==> src/rtl/s2p_pkg.sv <==
// Shared types and sizing helpers for the serial2parallel deserializer.
// With S2P_PARITY_EN defined, each frame carries one trailing even-parity bit.
package s2p_pkg;

    typedef enum logic [1:0] {
        IDLE  = 2'd0,
        SHIFT = 2'd1,
        DONE  = 2'd2
    } s2p_state_e;

`ifdef S2P_PARITY_EN
    localparam int PAR_BITS = 1;
`else
    localparam int PAR_BITS = 0;
`endif

    // Counter must hold 0..frame length so the last bit can be recognised.
    function automatic int s2p_cnt_w(input int width);
        return $clog2(width + PAR_BITS + 1);
    endfunction

endpackage

==> src/rtl/s2p_out_reg.sv <==
// Holding register for assembled words: valid/ready handshake and overrun detect.
module s2p_out_reg #(
    parameter int WIDTH = 4
) (
    input  logic             clk,
    input  logic             rst,
    input  logic             load,
    input  logic [WIDTH-1:0] din,
    input  logic             q_rdy,
    output logic [WIDTH-1:0] q,
    output logic             q_vld,
    output logic             drop
);

    logic take;

    // A slot frees up in the same cycle the consumer accepts, allowing back-to-back loads.
    assign take = load && (!q_vld || q_rdy);
    assign drop = load && q_vld && !q_rdy;

    always_ff @(posedge clk or posedge rst) begin
        if (rst) begin
            q     <= '0;
            q_vld <= 1'b0;
        end else if (take) begin
            q     <= din;
            q_vld <= 1'b1;
        end else if (q_vld && q_rdy) begin
            q_vld <= 1'b0;
        end
    end

endmodule

==> src/rtl/serial2parallel.sv <==
// Serial-to-parallel deserializer: LSB-first bit collection, registered word output.
// Optional S2P_PARITY_EN adds a trailing even-parity bit per frame and a sticky perr flag.
module serial2parallel
    import s2p_pkg::*;
#(
    parameter int WIDTH = 4
) (
    input  logic             clk,
    input  logic             rst,
    input  logic             si,
    input  logic             si_vld,
    input  logic             clr,
    output logic [WIDTH-1:0] q,
    output logic             q_vld,
    input  logic             q_rdy,
    output logic             ovr,
`ifdef S2P_PARITY_EN
    output logic             perr,
`endif
    output logic             busy
);

    localparam int FRAME = WIDTH + PAR_BITS;
    localparam int CW    = s2p_cnt_w(WIDTH);
    localparam logic [CW-1:0] LAST = CW'(FRAME - 1);

    s2p_state_e       state, state_nxt;
    logic [CW-1:0]    cnt, cnt_nxt;
    logic [WIDTH-1:0] sh;
    logic             shift_en;
    logic             load;
    logic             drop;

    always_comb begin
        state_nxt = state;
        cnt_nxt   = cnt;
        shift_en  = 1'b0;
        if (clr) begin
            state_nxt = IDLE;
            cnt_nxt   = '0;
        end else begin
            case (state)
                IDLE: if (si_vld) begin
                    state_nxt = SHIFT;
                    cnt_nxt   = CW'(1);
                    shift_en  = 1'b1;
                end
                SHIFT: if (si_vld) begin
                    // Parity bit sits at position WIDTH and never enters sh.
                    shift_en = (cnt < CW'(WIDTH));
                    if (cnt == LAST) begin
                        state_nxt = DONE;
                        cnt_nxt   = '0;
                    end else begin
                        cnt_nxt = cnt + CW'(1);
                    end
                end
                DONE: begin
                    state_nxt = si_vld ? SHIFT : IDLE;
                    cnt_nxt   = si_vld ? CW'(1) : '0;
                    shift_en  = si_vld;
                end
                default: begin
                    state_nxt = IDLE;
                    cnt_nxt   = '0;
                end
            endcase
        end
    end

`ifdef S2P_PARITY_EN
    logic par_q;
    logic par_bad;

    assign par_bad = ^{par_q, sh};
    assign load    = (state == DONE) && !clr && !par_bad;

    always_ff @(posedge clk or posedge rst) begin
        if (rst) begin
            par_q <= 1'b0;
            perr  <= 1'b0;
        end else begin
            if (!clr && si_vld && state == SHIFT && cnt == CW'(WIDTH))
                par_q <= si;
            if (clr)
                perr <= 1'b0;
            else if (state == DONE && par_bad)
                perr <= 1'b1;
        end
    end
`else
    assign load = (state == DONE) && !clr;
`endif

    always_ff @(posedge clk or posedge rst) begin
        if (rst) begin
            state <= IDLE;
            cnt   <= '0;
            sh    <= '0;
            busy  <= 1'b0;
            ovr   <= 1'b0;
        end else begin
            state <= state_nxt;
            cnt   <= cnt_nxt;
            busy  <= (cnt_nxt != '0);
            if (clr)
                sh <= '0;
            else if (shift_en)
                sh <= {si, sh[WIDTH-1:1]};
            if (clr)
                ovr <= 1'b0;
            else if (drop)
                ovr <= 1'b1;
        end
    end

    // sh is sampled here before any shift on the same edge, so a bit arriving in DONE is kept.
    s2p_out_reg #(.WIDTH(WIDTH)) u_out (
        .clk   (clk),
        .rst   (rst),
        .load  (load),
        .din   (sh),
        .q_rdy (q_rdy),
        .q     (q),
        .q_vld (q_vld),
        .drop  (drop)
    );

endmodule

==> config.mk <==
export PLATFORM = ihp-sg13g2
export DESIGN_NAME = serial2parallel
export DESIGN_NICKNAME = d
export VERILOG_FILES = /design/src/rtl/s2p_pkg.sv /design/src/rtl/s2p_out_reg.sv /design/src/rtl/serial2parallel.sv
export SDC_FILE = /design/constraint.sdc
export NUM_CORES = 1
export LEC_CHECK = 0
export ABC_AREA = 1
export BUFFER_PORTS_ARGS = -buffer_cell sg13g2_buf_2
export CAP_MARGIN = 20
export CELL_PAD_IN_SITES_DETAIL_PLACEMENT = 0
export CELL_PAD_IN_SITES_GLOBAL_PLACEMENT = 1
export CORE_AREA = 20 20 83 86
export DETAILED_ROUTE_END_ITERATION = 7
export DIE_AREA = 0 0 103 106
export PLACE_DENSITY_LB_ADDON = 0.1
export SETUP_SLACK_MARGIN = 0.2
export SYNTH_ARGS = -nofsm -noshare
export SYNTH_HDL_FRONTEND = slang
export SYNTH_HIERARCHICAL = 1
export SYNTH_SLANG_ARGS = --single-unit
==> constraint.sdc <==
create_clock -name clk -period 1.1 [get_ports clk]
set_input_delay 0.11 -clock clk [delete_from_list [all_inputs] [get_ports clk]]
set_output_delay 0.11 -clock clk [all_outputs]
set_load 0.02 [all_outputs]
* Word level (Yosys, flattened, before mapping)
Cells that the tools add are included.
Storage, ports and cells: register bits after elaboration 16, input bits 6, logic and storage cells 52
Cells by class: $add $sub $neg 1, $lt $le $gt $ge 1, eq/ne operators 6, multiplexer cells 22, reduce and logical (&&, ||, !) cells 15
Operator list (count):
- 3-bit 2-to-1 mux | 4
- 1-bit 2-to-1 mux | 9
- 3-bit inequality test, second input constant | 3
- 3-bit one-hot mux with 3 select lines | 1
- 2-bit 2-to-1 mux | 4
- 4-bit 2-to-1 mux | 2
- 2-bit one-hot mux with 3 select lines | 1
- 2-bit nonzero test | 3
- 1-bit logical AND | 5
- 3-bit by 1-bit adder with 3-bit output, second input constant | 1
- 3-bit by 2-bit equality test with 1-bit output, second input constant | 1
- 1-bit zero test | 3
- 3-bit less-than comparator, second input constant | 1
- 1-bit one-hot mux with 3 select lines | 1
- 3-bit AND reduction | 1
- 3-bit nonzero test | 1
- 2-bit by 1-bit equality test with 1-bit output, second input constant | 1
- 2-bit equality test, second input constant | 1
- 2-bit zero test | 1
- 1-bit logical OR | 1

* Longest topological paths before layout
Gate-level depths: netlist of the first run.
word-level depth 6, depth in mapped cells 7, gate-level depth less buffers 7

* By module
The synthesis of the first run kept the hierarchy.
By module, submodules not included:
- serial2parallel | instances 1, cells each 64, area each 978.0 um^2
- s2p_out_reg | instances 1, cells each 24, area each 397.4 um^2

* Least setup slack after synthesis of the first run
No wires, ideal clock.
kind register -> register, from reg state[1], to reg ovr, arrival time 0.716 ns, data required time 0.980 ns, setup slack 0.264 ns, stages on the path, launching flop included 7, path buffers 0, cell sequence dfrbpq_1 > inv_1 > nor3_1 > inv_1 > nor2_1 > nor2_1 > nor2_1
On the way: word-level cells in the longest chain between the ends 5
Ends and longest elaborated chain:
- start, declared | RTL line serial2parallel.sv:27 | s2p_state_e state, state_nxt;
- start signal, assigned | RTL line serial2parallel.sv:103 | state <= state_nxt;
- 2-bit equality test | RTL line serial2parallel.sv:92 | assign load = (state == DONE) && !clr;
- 1-bit logical AND | RTL line serial2parallel.sv:92
- via load | RTL line serial2parallel.sv:31 | logic load;
- 1-bit logical AND (2 in series) | RTL line s2p_out_reg.sv:19 | assign drop = load && q_vld && !q_rdy;
- via drop | RTL line serial2parallel.sv:32 | logic drop;
- 2-bit nonzero test (no line)
- end signal, assigned | RTL line serial2parallel.sv:101 | ovr <= 1'b0;
- end signal, assigned | RTL line serial2parallel.sv:111 | ovr <= 1'b0;
- end signal, assigned | RTL line serial2parallel.sv:113 | ovr <= 1'b1;
- end, declared | RTL line serial2parallel.sv:16 | output logic ovr,
The timed path passes the listed nets, and every way through them passes these cells. A chain may end at the register's enable or synchronous reset.

* Worst setup path in the final report of the first run
from reg state[0], to reg sh[0]
On the way: word-level cells in the longest chain between the ends 4, elaborated cells between the ends (all ways) 6
Ends and longest elaborated chain:
- 2-bit equality test (tied with other cells) | RTL line serial2parallel.sv:42 | case (state)
- 1-bit one-hot mux with 3 select lines * | RTL line serial2parallel.sv:42
- 1-bit 2-to-1 mux * | RTL line serial2parallel.sv:38 | if (clr) begin
- 2-bit nonzero test (no line) *
- end signal, assigned | RTL line serial2parallel.sv:109 | sh <= {si, sh[WIDTH-1:1]};
- end, declared | RTL line serial2parallel.sv:29 | logic [WIDTH-1:0] sh;
Every way passes the cells marked *; elsewhere a longest branch is shown, timed or not.

==> results.json, run 1 <==
{
  "n_fill_cell": 250,
  "hold_viol": 0,
  "fmax_mhz": 1230,
  "wl_per_cell_um": 20.3,
  "drtPass1Iterations": 4,
  "vias_per_cell": 5.51,
  "cp_max_fo": 5,
  "io_buffers": 12,
  "power.net_switching_w": 0.000233,
  "synth_top_area_frac": 0.570,
  "outcome": "finished clean",
  "cap_viol_max_count": 0,
  "coreArea_sq_um": 3770,
  "timing.final.crit_share": 0.739,
  "setup-tns-final_ns": 0,
  "cts_hold_buf": 0,
  "p_int_w": 0.000996,
  "clockPowerShare": 0.178,
  "synth_most_common_cell": "nand2_1",
  "instances_no_fill": 107,
  "grt_pass1_wl_mm": 3.59,
  "ys_ff_latch": 16,
  "dp_hpwl_mm": 1.66,
  "areaGrowthSynthToFinish_pct": 13.1,
  "cts-buffers-inserted": 5,
  "cts.sinks": 16,
  "dieArea_sq_um": 10900,
  "timing.hold.ws_ns": 0.0936,
  "std_cell_rows": 16,
  "overflow": 0,
  "synth_common_cells": "nand2_1 (24), dfrbpq_1 (16), nand3_1 (13)",
  "root_buffer": "buf_2",
  "p_per_area_nw_per_um2": 790,
  "place_inst": 102,
  "dieWidth_um": 103,
  "seq_power_share": 0.713,
  "clk_latency_ns": 0.19,
  "drv_fanout": 0,
  "syn_area_per_cell_sq_um": 15.6,
  "regArea_sq_um": 784,
  "sw_frac_of_total": 0.189,
  "synth_cell_types": 14,
  "antenna_found_initial": 0,
  "ant_nets": 0,
  "synth_area_leader_cell": "dfrbpq_1",
  "grt.total_usage": 0.0316,
  "via_count": 590,
  "dieHeight_um": 106,
  "r2r_slack_ns": 0.29,
  "start_util": 0.364,
  "crit_arrival_ns": 0.88,
  "power.leakage_nw": 142,
  "cts.reportedPaths.clkPinSlew_ns": 0.06,
  "synth_area_leaders": "dfrbpq_1 (57%), nand2_1 (13%), nand3_1 (8.6%)",
  "synth_ff_type": "dfrbpq_1",
  "min_path_type": "input port to register",
  "endpoint_kind": "register",
  "drive_gt1_frac": 0.280,
  "place_congestion": 0.493,
  "startpoint_type": "register",
  "grt_pass1_vias": 628,
  "finalSetupViolCount": 0,
  "synthCells": 88,
  "synth_area_sq_um": 1380,
  "nets": 115,
  "grt_max_degree": 9,
  "relSlewSlack": 0.935,
  "tritoncts": "done",
  "io_pins": 13,
  "cts_buffer_depth": 2,
  "comb_power_share": 0.110,
  "max-vdd-ir-drop_mv": 1.89,
  "required_ns": 1.17,
  "cts_max_level": 2,
  "tightest_slew_ns": 0.162,
  "n_antenna_cell": 0,
  "route.detailed.drc": 0,
  "synth_nets": 94,
  "finalPower_w": 0.00123,
  "drt-total-wl_mm": 2.17,
  "drt_iter0_drc": 14,
  "period_minus_slack_ns": 0.813,
  "ys_seq_area_frac": 0.570,
  "utilization": 0.412,
  "rsz0062_at_grt": "no",
  "multi_input_area_sq_um": 512,
  "ys_warn_count": 4,
  "slew_violations": 0,
  "critical_path_class": "register to register",
  "tap_cells": 0,
  "fin_skew_ns": 0.00921
}
## registers in the layout, indices dropped and copies added, names as in the netlist
| signal | count |
|---|---|
| busy | 1 |
| cnt | 3 |
| ovr | 1 |
| sh | 4 |
| state | 2 |
| u_out/q | 4 |
| u_out/q_vld | 1 |
## final cells by class
class / count / area share
flip-flops and latches: 16 / 0.504
multi-input cells: 60 / 0.329
repair buffers: 14 / 0.0817
inverters: 12 / 0.0560
clock buffers: 5 / 0.0292
## metrics by stage
step	area, sq um	setup WS [ns]
6_report	1550	0.287
2_1_floorplan	1380	0.264
3_3_place_gp	1500	0.281
5_1_grt	1550	0.207
3_5_place_dp	1500	0.257
4_1_cts	1550	0.240
## logic make-up (layout without fill, tap and decap cells)
group,Yosys count,count (layout),share of synthesized area
buffers and inverters,12,31,0.0633
DFF,16,16,0.570
AOI/OAI and AO/OA,2,2,0.0132
and+or+nand+nor,58,58,0.354
## critical path, stage by stage, from the launching register on
cell	delay, ns
dfrbpq_1	0.24
inv_4	0.05
nor2_2	0.09
nand3_1	0.11
nand2_2	0.09
nand3_1	0.08
nand2_1	0.04
## cell usage in the layout, fill, tap and decap left out
cell type,instances
nor3_2,2
nand3b_1,1
nand2b_1,1
dfrbpq_1,16
a21oi_1,2
inv_1,8
nor2_1,9
nor2b_1,3
nand3_1,13
inv_4,4
nand2_1,24
nand2_2,4
buf_2,19
nor2_2,1
## power groups by stage
| stage | registers (W) | clock network, W | logic [W] |
|---|---|---|---|
| after floorplan | 0.000901 | 0 | 0.0000659 |
| after global placement | 0.000886 | 0 | 0.000137 |
| after detailed placement | 0.000886 | 0 | 0.000136 |
| after CTS | 0.000875 | 0.000221 | 0.000136 |
| after global routing | 0.000880 | 0.000243 | 0.000150 |
| final | 0.000875 | 0.000218 | 0.000135 |
## worst paths after layout
kind                            depth (start not counted)                     end                   start
worst max register to register                          6       sh[0]$_DFFE_PP0P_    state[0]$_DFFE_PP0P_
min in group asynchronous                               2        cnt[2]$_DFF_PP0_                     rst
worst min-delay path                                    3       sh[3]$_DFFE_PP0P_                      si
worst min register to register                          2  u_out/q[2]$_DFFE_PP0P_  u_out/q[2]$_DFFE_PP0P_
max in group asynchronous                               3       sh[2]$_DFFE_PP0P_                     rst
worst max-delay path                                    6       sh[0]$_DFFE_PP0P_    state[0]$_DFFE_PP0P_
## per-layer routing
| metal | track usage | wire length (um) |
|---|---|---|
| Metal2 | 0.0667 | 1030 |
| Metal3 | 0.0602 | 1120 |
| Metal4 | 0 | 26 |
| Metal5 | 0 | 0 |
## what timing repair did
action	in CTS	in global routing
resized for setup	0	2
setup buffers	0	0
setup endpoints to repair	0	5
(Power assumes the default switching activity.)
==> run 2: changes to the inputs <==
--- a/config.mk
+++ b/config.mk
@@ -5,7 +5,7 @@
 export SDC_FILE = /design/constraint.sdc
 export NUM_CORES = 1
 export LEC_CHECK = 0
-export ABC_AREA = 1
+export ABC_AREA = 0
 export BUFFER_PORTS_ARGS = -buffer_cell sg13g2_buf_2
 export CAP_MARGIN = 20
 export CELL_PAD_IN_SITES_DETAIL_PLACEMENT = 0
==> constraint.sdc (replaced) <==
create_clock -name clk -period 0.8 [get_ports clk]
set_input_delay 0.08 -clock clk [delete_from_list [all_inputs] [get_ports clk]]
set_output_delay 0.08 -clock clk [all_outputs]
set_load 0.02 [all_outputs]
==> run 2 against run 1 <==
Against the previous run:
- die area is the same
- non-clock buffer count grew 3
- clock power grew 44%
- combinational power grew 76%
- clock-buffer cell count grew 1
- sequential share of layout area shrank 1.4 points
- utilization grew 1.9 points
- synthesized cell count shrank 19%
- largest cell class unchanged
- highest routed layer is now Metal3
==> results.json, run 2 <==
{
  "max-vdd-ir-drop_mv": 3.68,
  "top_regs": "sh x4, u_out/q x4, cnt x3",
  "crit_arrival_ns": 0.82,
  "dp_hpwl_mm": 1.54,
  "p_per_area_nw_per_um2": 1090,
  "grt_pass1_vias": 559,
  "synthSimpleGateAreaFrac": 0.188,
  "drt_iter0_drc": 28,
  "synth_cell_types": 21,
  "io_buffers": 12,
  "fmax_mhz": 1340,
  "top_layer_used": "Metal3",
  "cts-buffers-inserted": 5,
  "post-route-cell-area_sq_um": 1630,
  "overflow": 0,
  "timing.hold.ws_ns": 0.0778,
  "dieHeight_um": 106,
  "placed_cell_area_sq_um": 1460,
  "fin_skew_ns": 0.00631,
  "clk_latency_ns": 0.18,
  "finalPower_w": 0.00178,
  "relSlewSlack": 0.931,
  "ant_nets": 0,
  "cts.sinks": 16,
  "drv_fanout": 0,
  "cp_max_fo": 7,
  "endpoint_kind": "register",
  "start_util": 0.345,
  "outcome": "finished clean",
  "synth_ff_type": "dfrbpq_1",
  "grt_pass1_wl_mm": 3.39,
  "coreArea_sq_um": 3770,
  "required_ns": 0.87,
  "critical_path_class": "register to register",
  "route.detailed.drc": 0,
  "grt.total_usage": 0.0307,
  "rr_worst_depth": 4,
  "antenna_found_initial": 0,
  "final_common_cell": "buf_2",
  "startpoint_type": "register",
  "io_pins": 13,
  "synth_nets": 77,
  "drtPass1Iterations": 4,
  "period_minus_slack_ns": 0.748,
  "finalSetupViolCount": 0,
  "drt-total-wl_mm": 2.11,
  "synthXorXnorAreaFrac": 0.0111,
  "ys_seq_area_frac": 0.602,
  "power.leakage_nw": 143,
  "tritoncts": "done",
  "cap_viol_max_count": 0,
  "cts_hold_buf": 0,
  "dieArea_sq_um": 10900,
  "nets": 101,
  "min_path_type": "input port to register",
  "std_cell_rows": 16,
  "synth_area_leader_cell": "dfrbpq_1",
  "wl_per_cell_um": 22.4,
  "place_congestion": 0.473,
  "root_buffer": "buf_2",
  "r2r_slack_ns": 0.05,
  "ys_ff_latch": 16,
  "pre_cts_ws_ns": 0.0500,
  "holdPathEnd": "sh[3]$_DFFE_PP0P_",
  "hold_viol": 0,
  "synth_compound_area_frac": 0.113,
  "synth_comb_area_leader": "simple AND/OR/NAND/NOR gates",
  "n_antenna_cell": 0,
  "synth_most_common_cell": "dfrbpq_1",
  "setup_slack_ns": 0.0520,
  "synthCells": 71,
  "vias_per_cell": 5.57,
  "setup-tns-final_ns": 0,
  "rsz0062_at_grt": "yes",
  "synth_area_leaders": "dfrbpq_1 (60%), nand2_1 (6.7%), mux2_1 (5.6%)",
  "cts_buffer_depth": 2,
  "grt_max_degree": 9,
  "slew_violations": 0,
  "synth_top_area_frac": 0.602,
  "synth_common_cells": "dfrbpq_1 (16), nand2_1 (12), o21ai_1 (8)",
  "syn_area_per_cell_sq_um": 18.3,
  "crit_start": "state[0]$_DFFE_PP0P_",
  "cts_max_level": 2,
  "areaGrowthSynthToFinish_pct": 24.8,
  "hp-start": "si",
  "dr_wl_metal3_um": 933,
  "whs_path_depth": 3,
  "final_cell_mix": "buf_2 (15), nand2_1 (11), dfrbpq_1 (9)",
  "synth_area_sq_um": 1300,
  "drive_gt1_frac": 0.426,
  "cts.reportedPaths.clkPinSlew_ns": 0.05,
  "r2r-start": "state[0]$_DFFE_PP0P_",
  "wl_metal2_mm": 1.18,
  "synthMuxAreaShare": 0.0557,
  "tap_cells": 0,
  "r2r_end": "busy$_DFF_PP0_",
  "timing.final.crit_share": 0.935,
  "ys_warn_count": 4,
  "wl_metal4_um": 0,
  "via_count": 524,
  "tightest_slew_ns": 0.173,
  "dieWidth_um": 103
}
## run 2: changes by cell type after synthesis, moves of 4 or more
cell / delta
nand2_1: -12
inv_4: -4
nand3_1: -12
nor2_1: -4
mux2_1: +4
o21ai_1: +8
## run 2: timing repair
item,in CTS,in global routing
pin swaps,8,4
hold endpoints to repair,0,0
setup endpoints to repair,14,20
setup buffers,3,0
resized for setup,5,10
## run 2: where the power goes
group	switching, W	internal [W]
registers	0.0000399	0.00118
clock network	0.000177	0.000138
logic	0.000104	0.000134
total	0.000321	0.00146
## run 2: through the flow
stage	cells	util
6_report	94	0.431
5_1_grt	94	0.431
4_1_cts	94	0.410
3_5_place_dp	85	0.386
3_3_place_gp	85	0.386
2_1_floorplan	71	-
## run 2: how the worst max path moves through the flow
stage,to,slack [ns],cells past startpoint
after floorplan,u_out/q[0]$_DFFE_PP0P_,0.11,4
after global placement,u_out/q[3]$_DFFE_PP0P_,0.05,4
after detailed placement,u_out/q[2]$_DFFE_PP0P_,0.05,4
after CTS,busy$_DFF_PP0_,0.04,4
after global routing,busy$_DFF_PP0_,0.01,4
final,busy$_DFF_PP0_,0.05,4
## run 2: logic make-up (layout without fill, tap and decap cells)
group / count (synthesis) / after routing
AO/OA/AOI/OAI: 14 / 14
XOR/XNOR: 1 / 1
buffers and inverters: 7 / 30
flip-flops: 16 / 16
multiplexers: 4 / 4
AND/OR/NAND/NOR: 29 / 29
## run 2: critical path, stage by stage, from the launching register on
cell	delay, ns
dfrbpq_2	0.23
buf_2	0.10
nand3_1	0.07
o21ai_1	0.12
a21o_1	0.12
## run 2: layer usage
layer   GRT usage  vias up
Metal3     0.0497        0
Metal4          0        0
Metal1          -      291
Metal2     0.0772      233
Metal5          0        -
## run 2: layout make-up
cell class	count	area, sq um
clock buffer	6	52.6
inverter	7	45.4
timing repair buffer	17	223
sequential	16	797
multi-input combinational	48	508
fill	236	2150
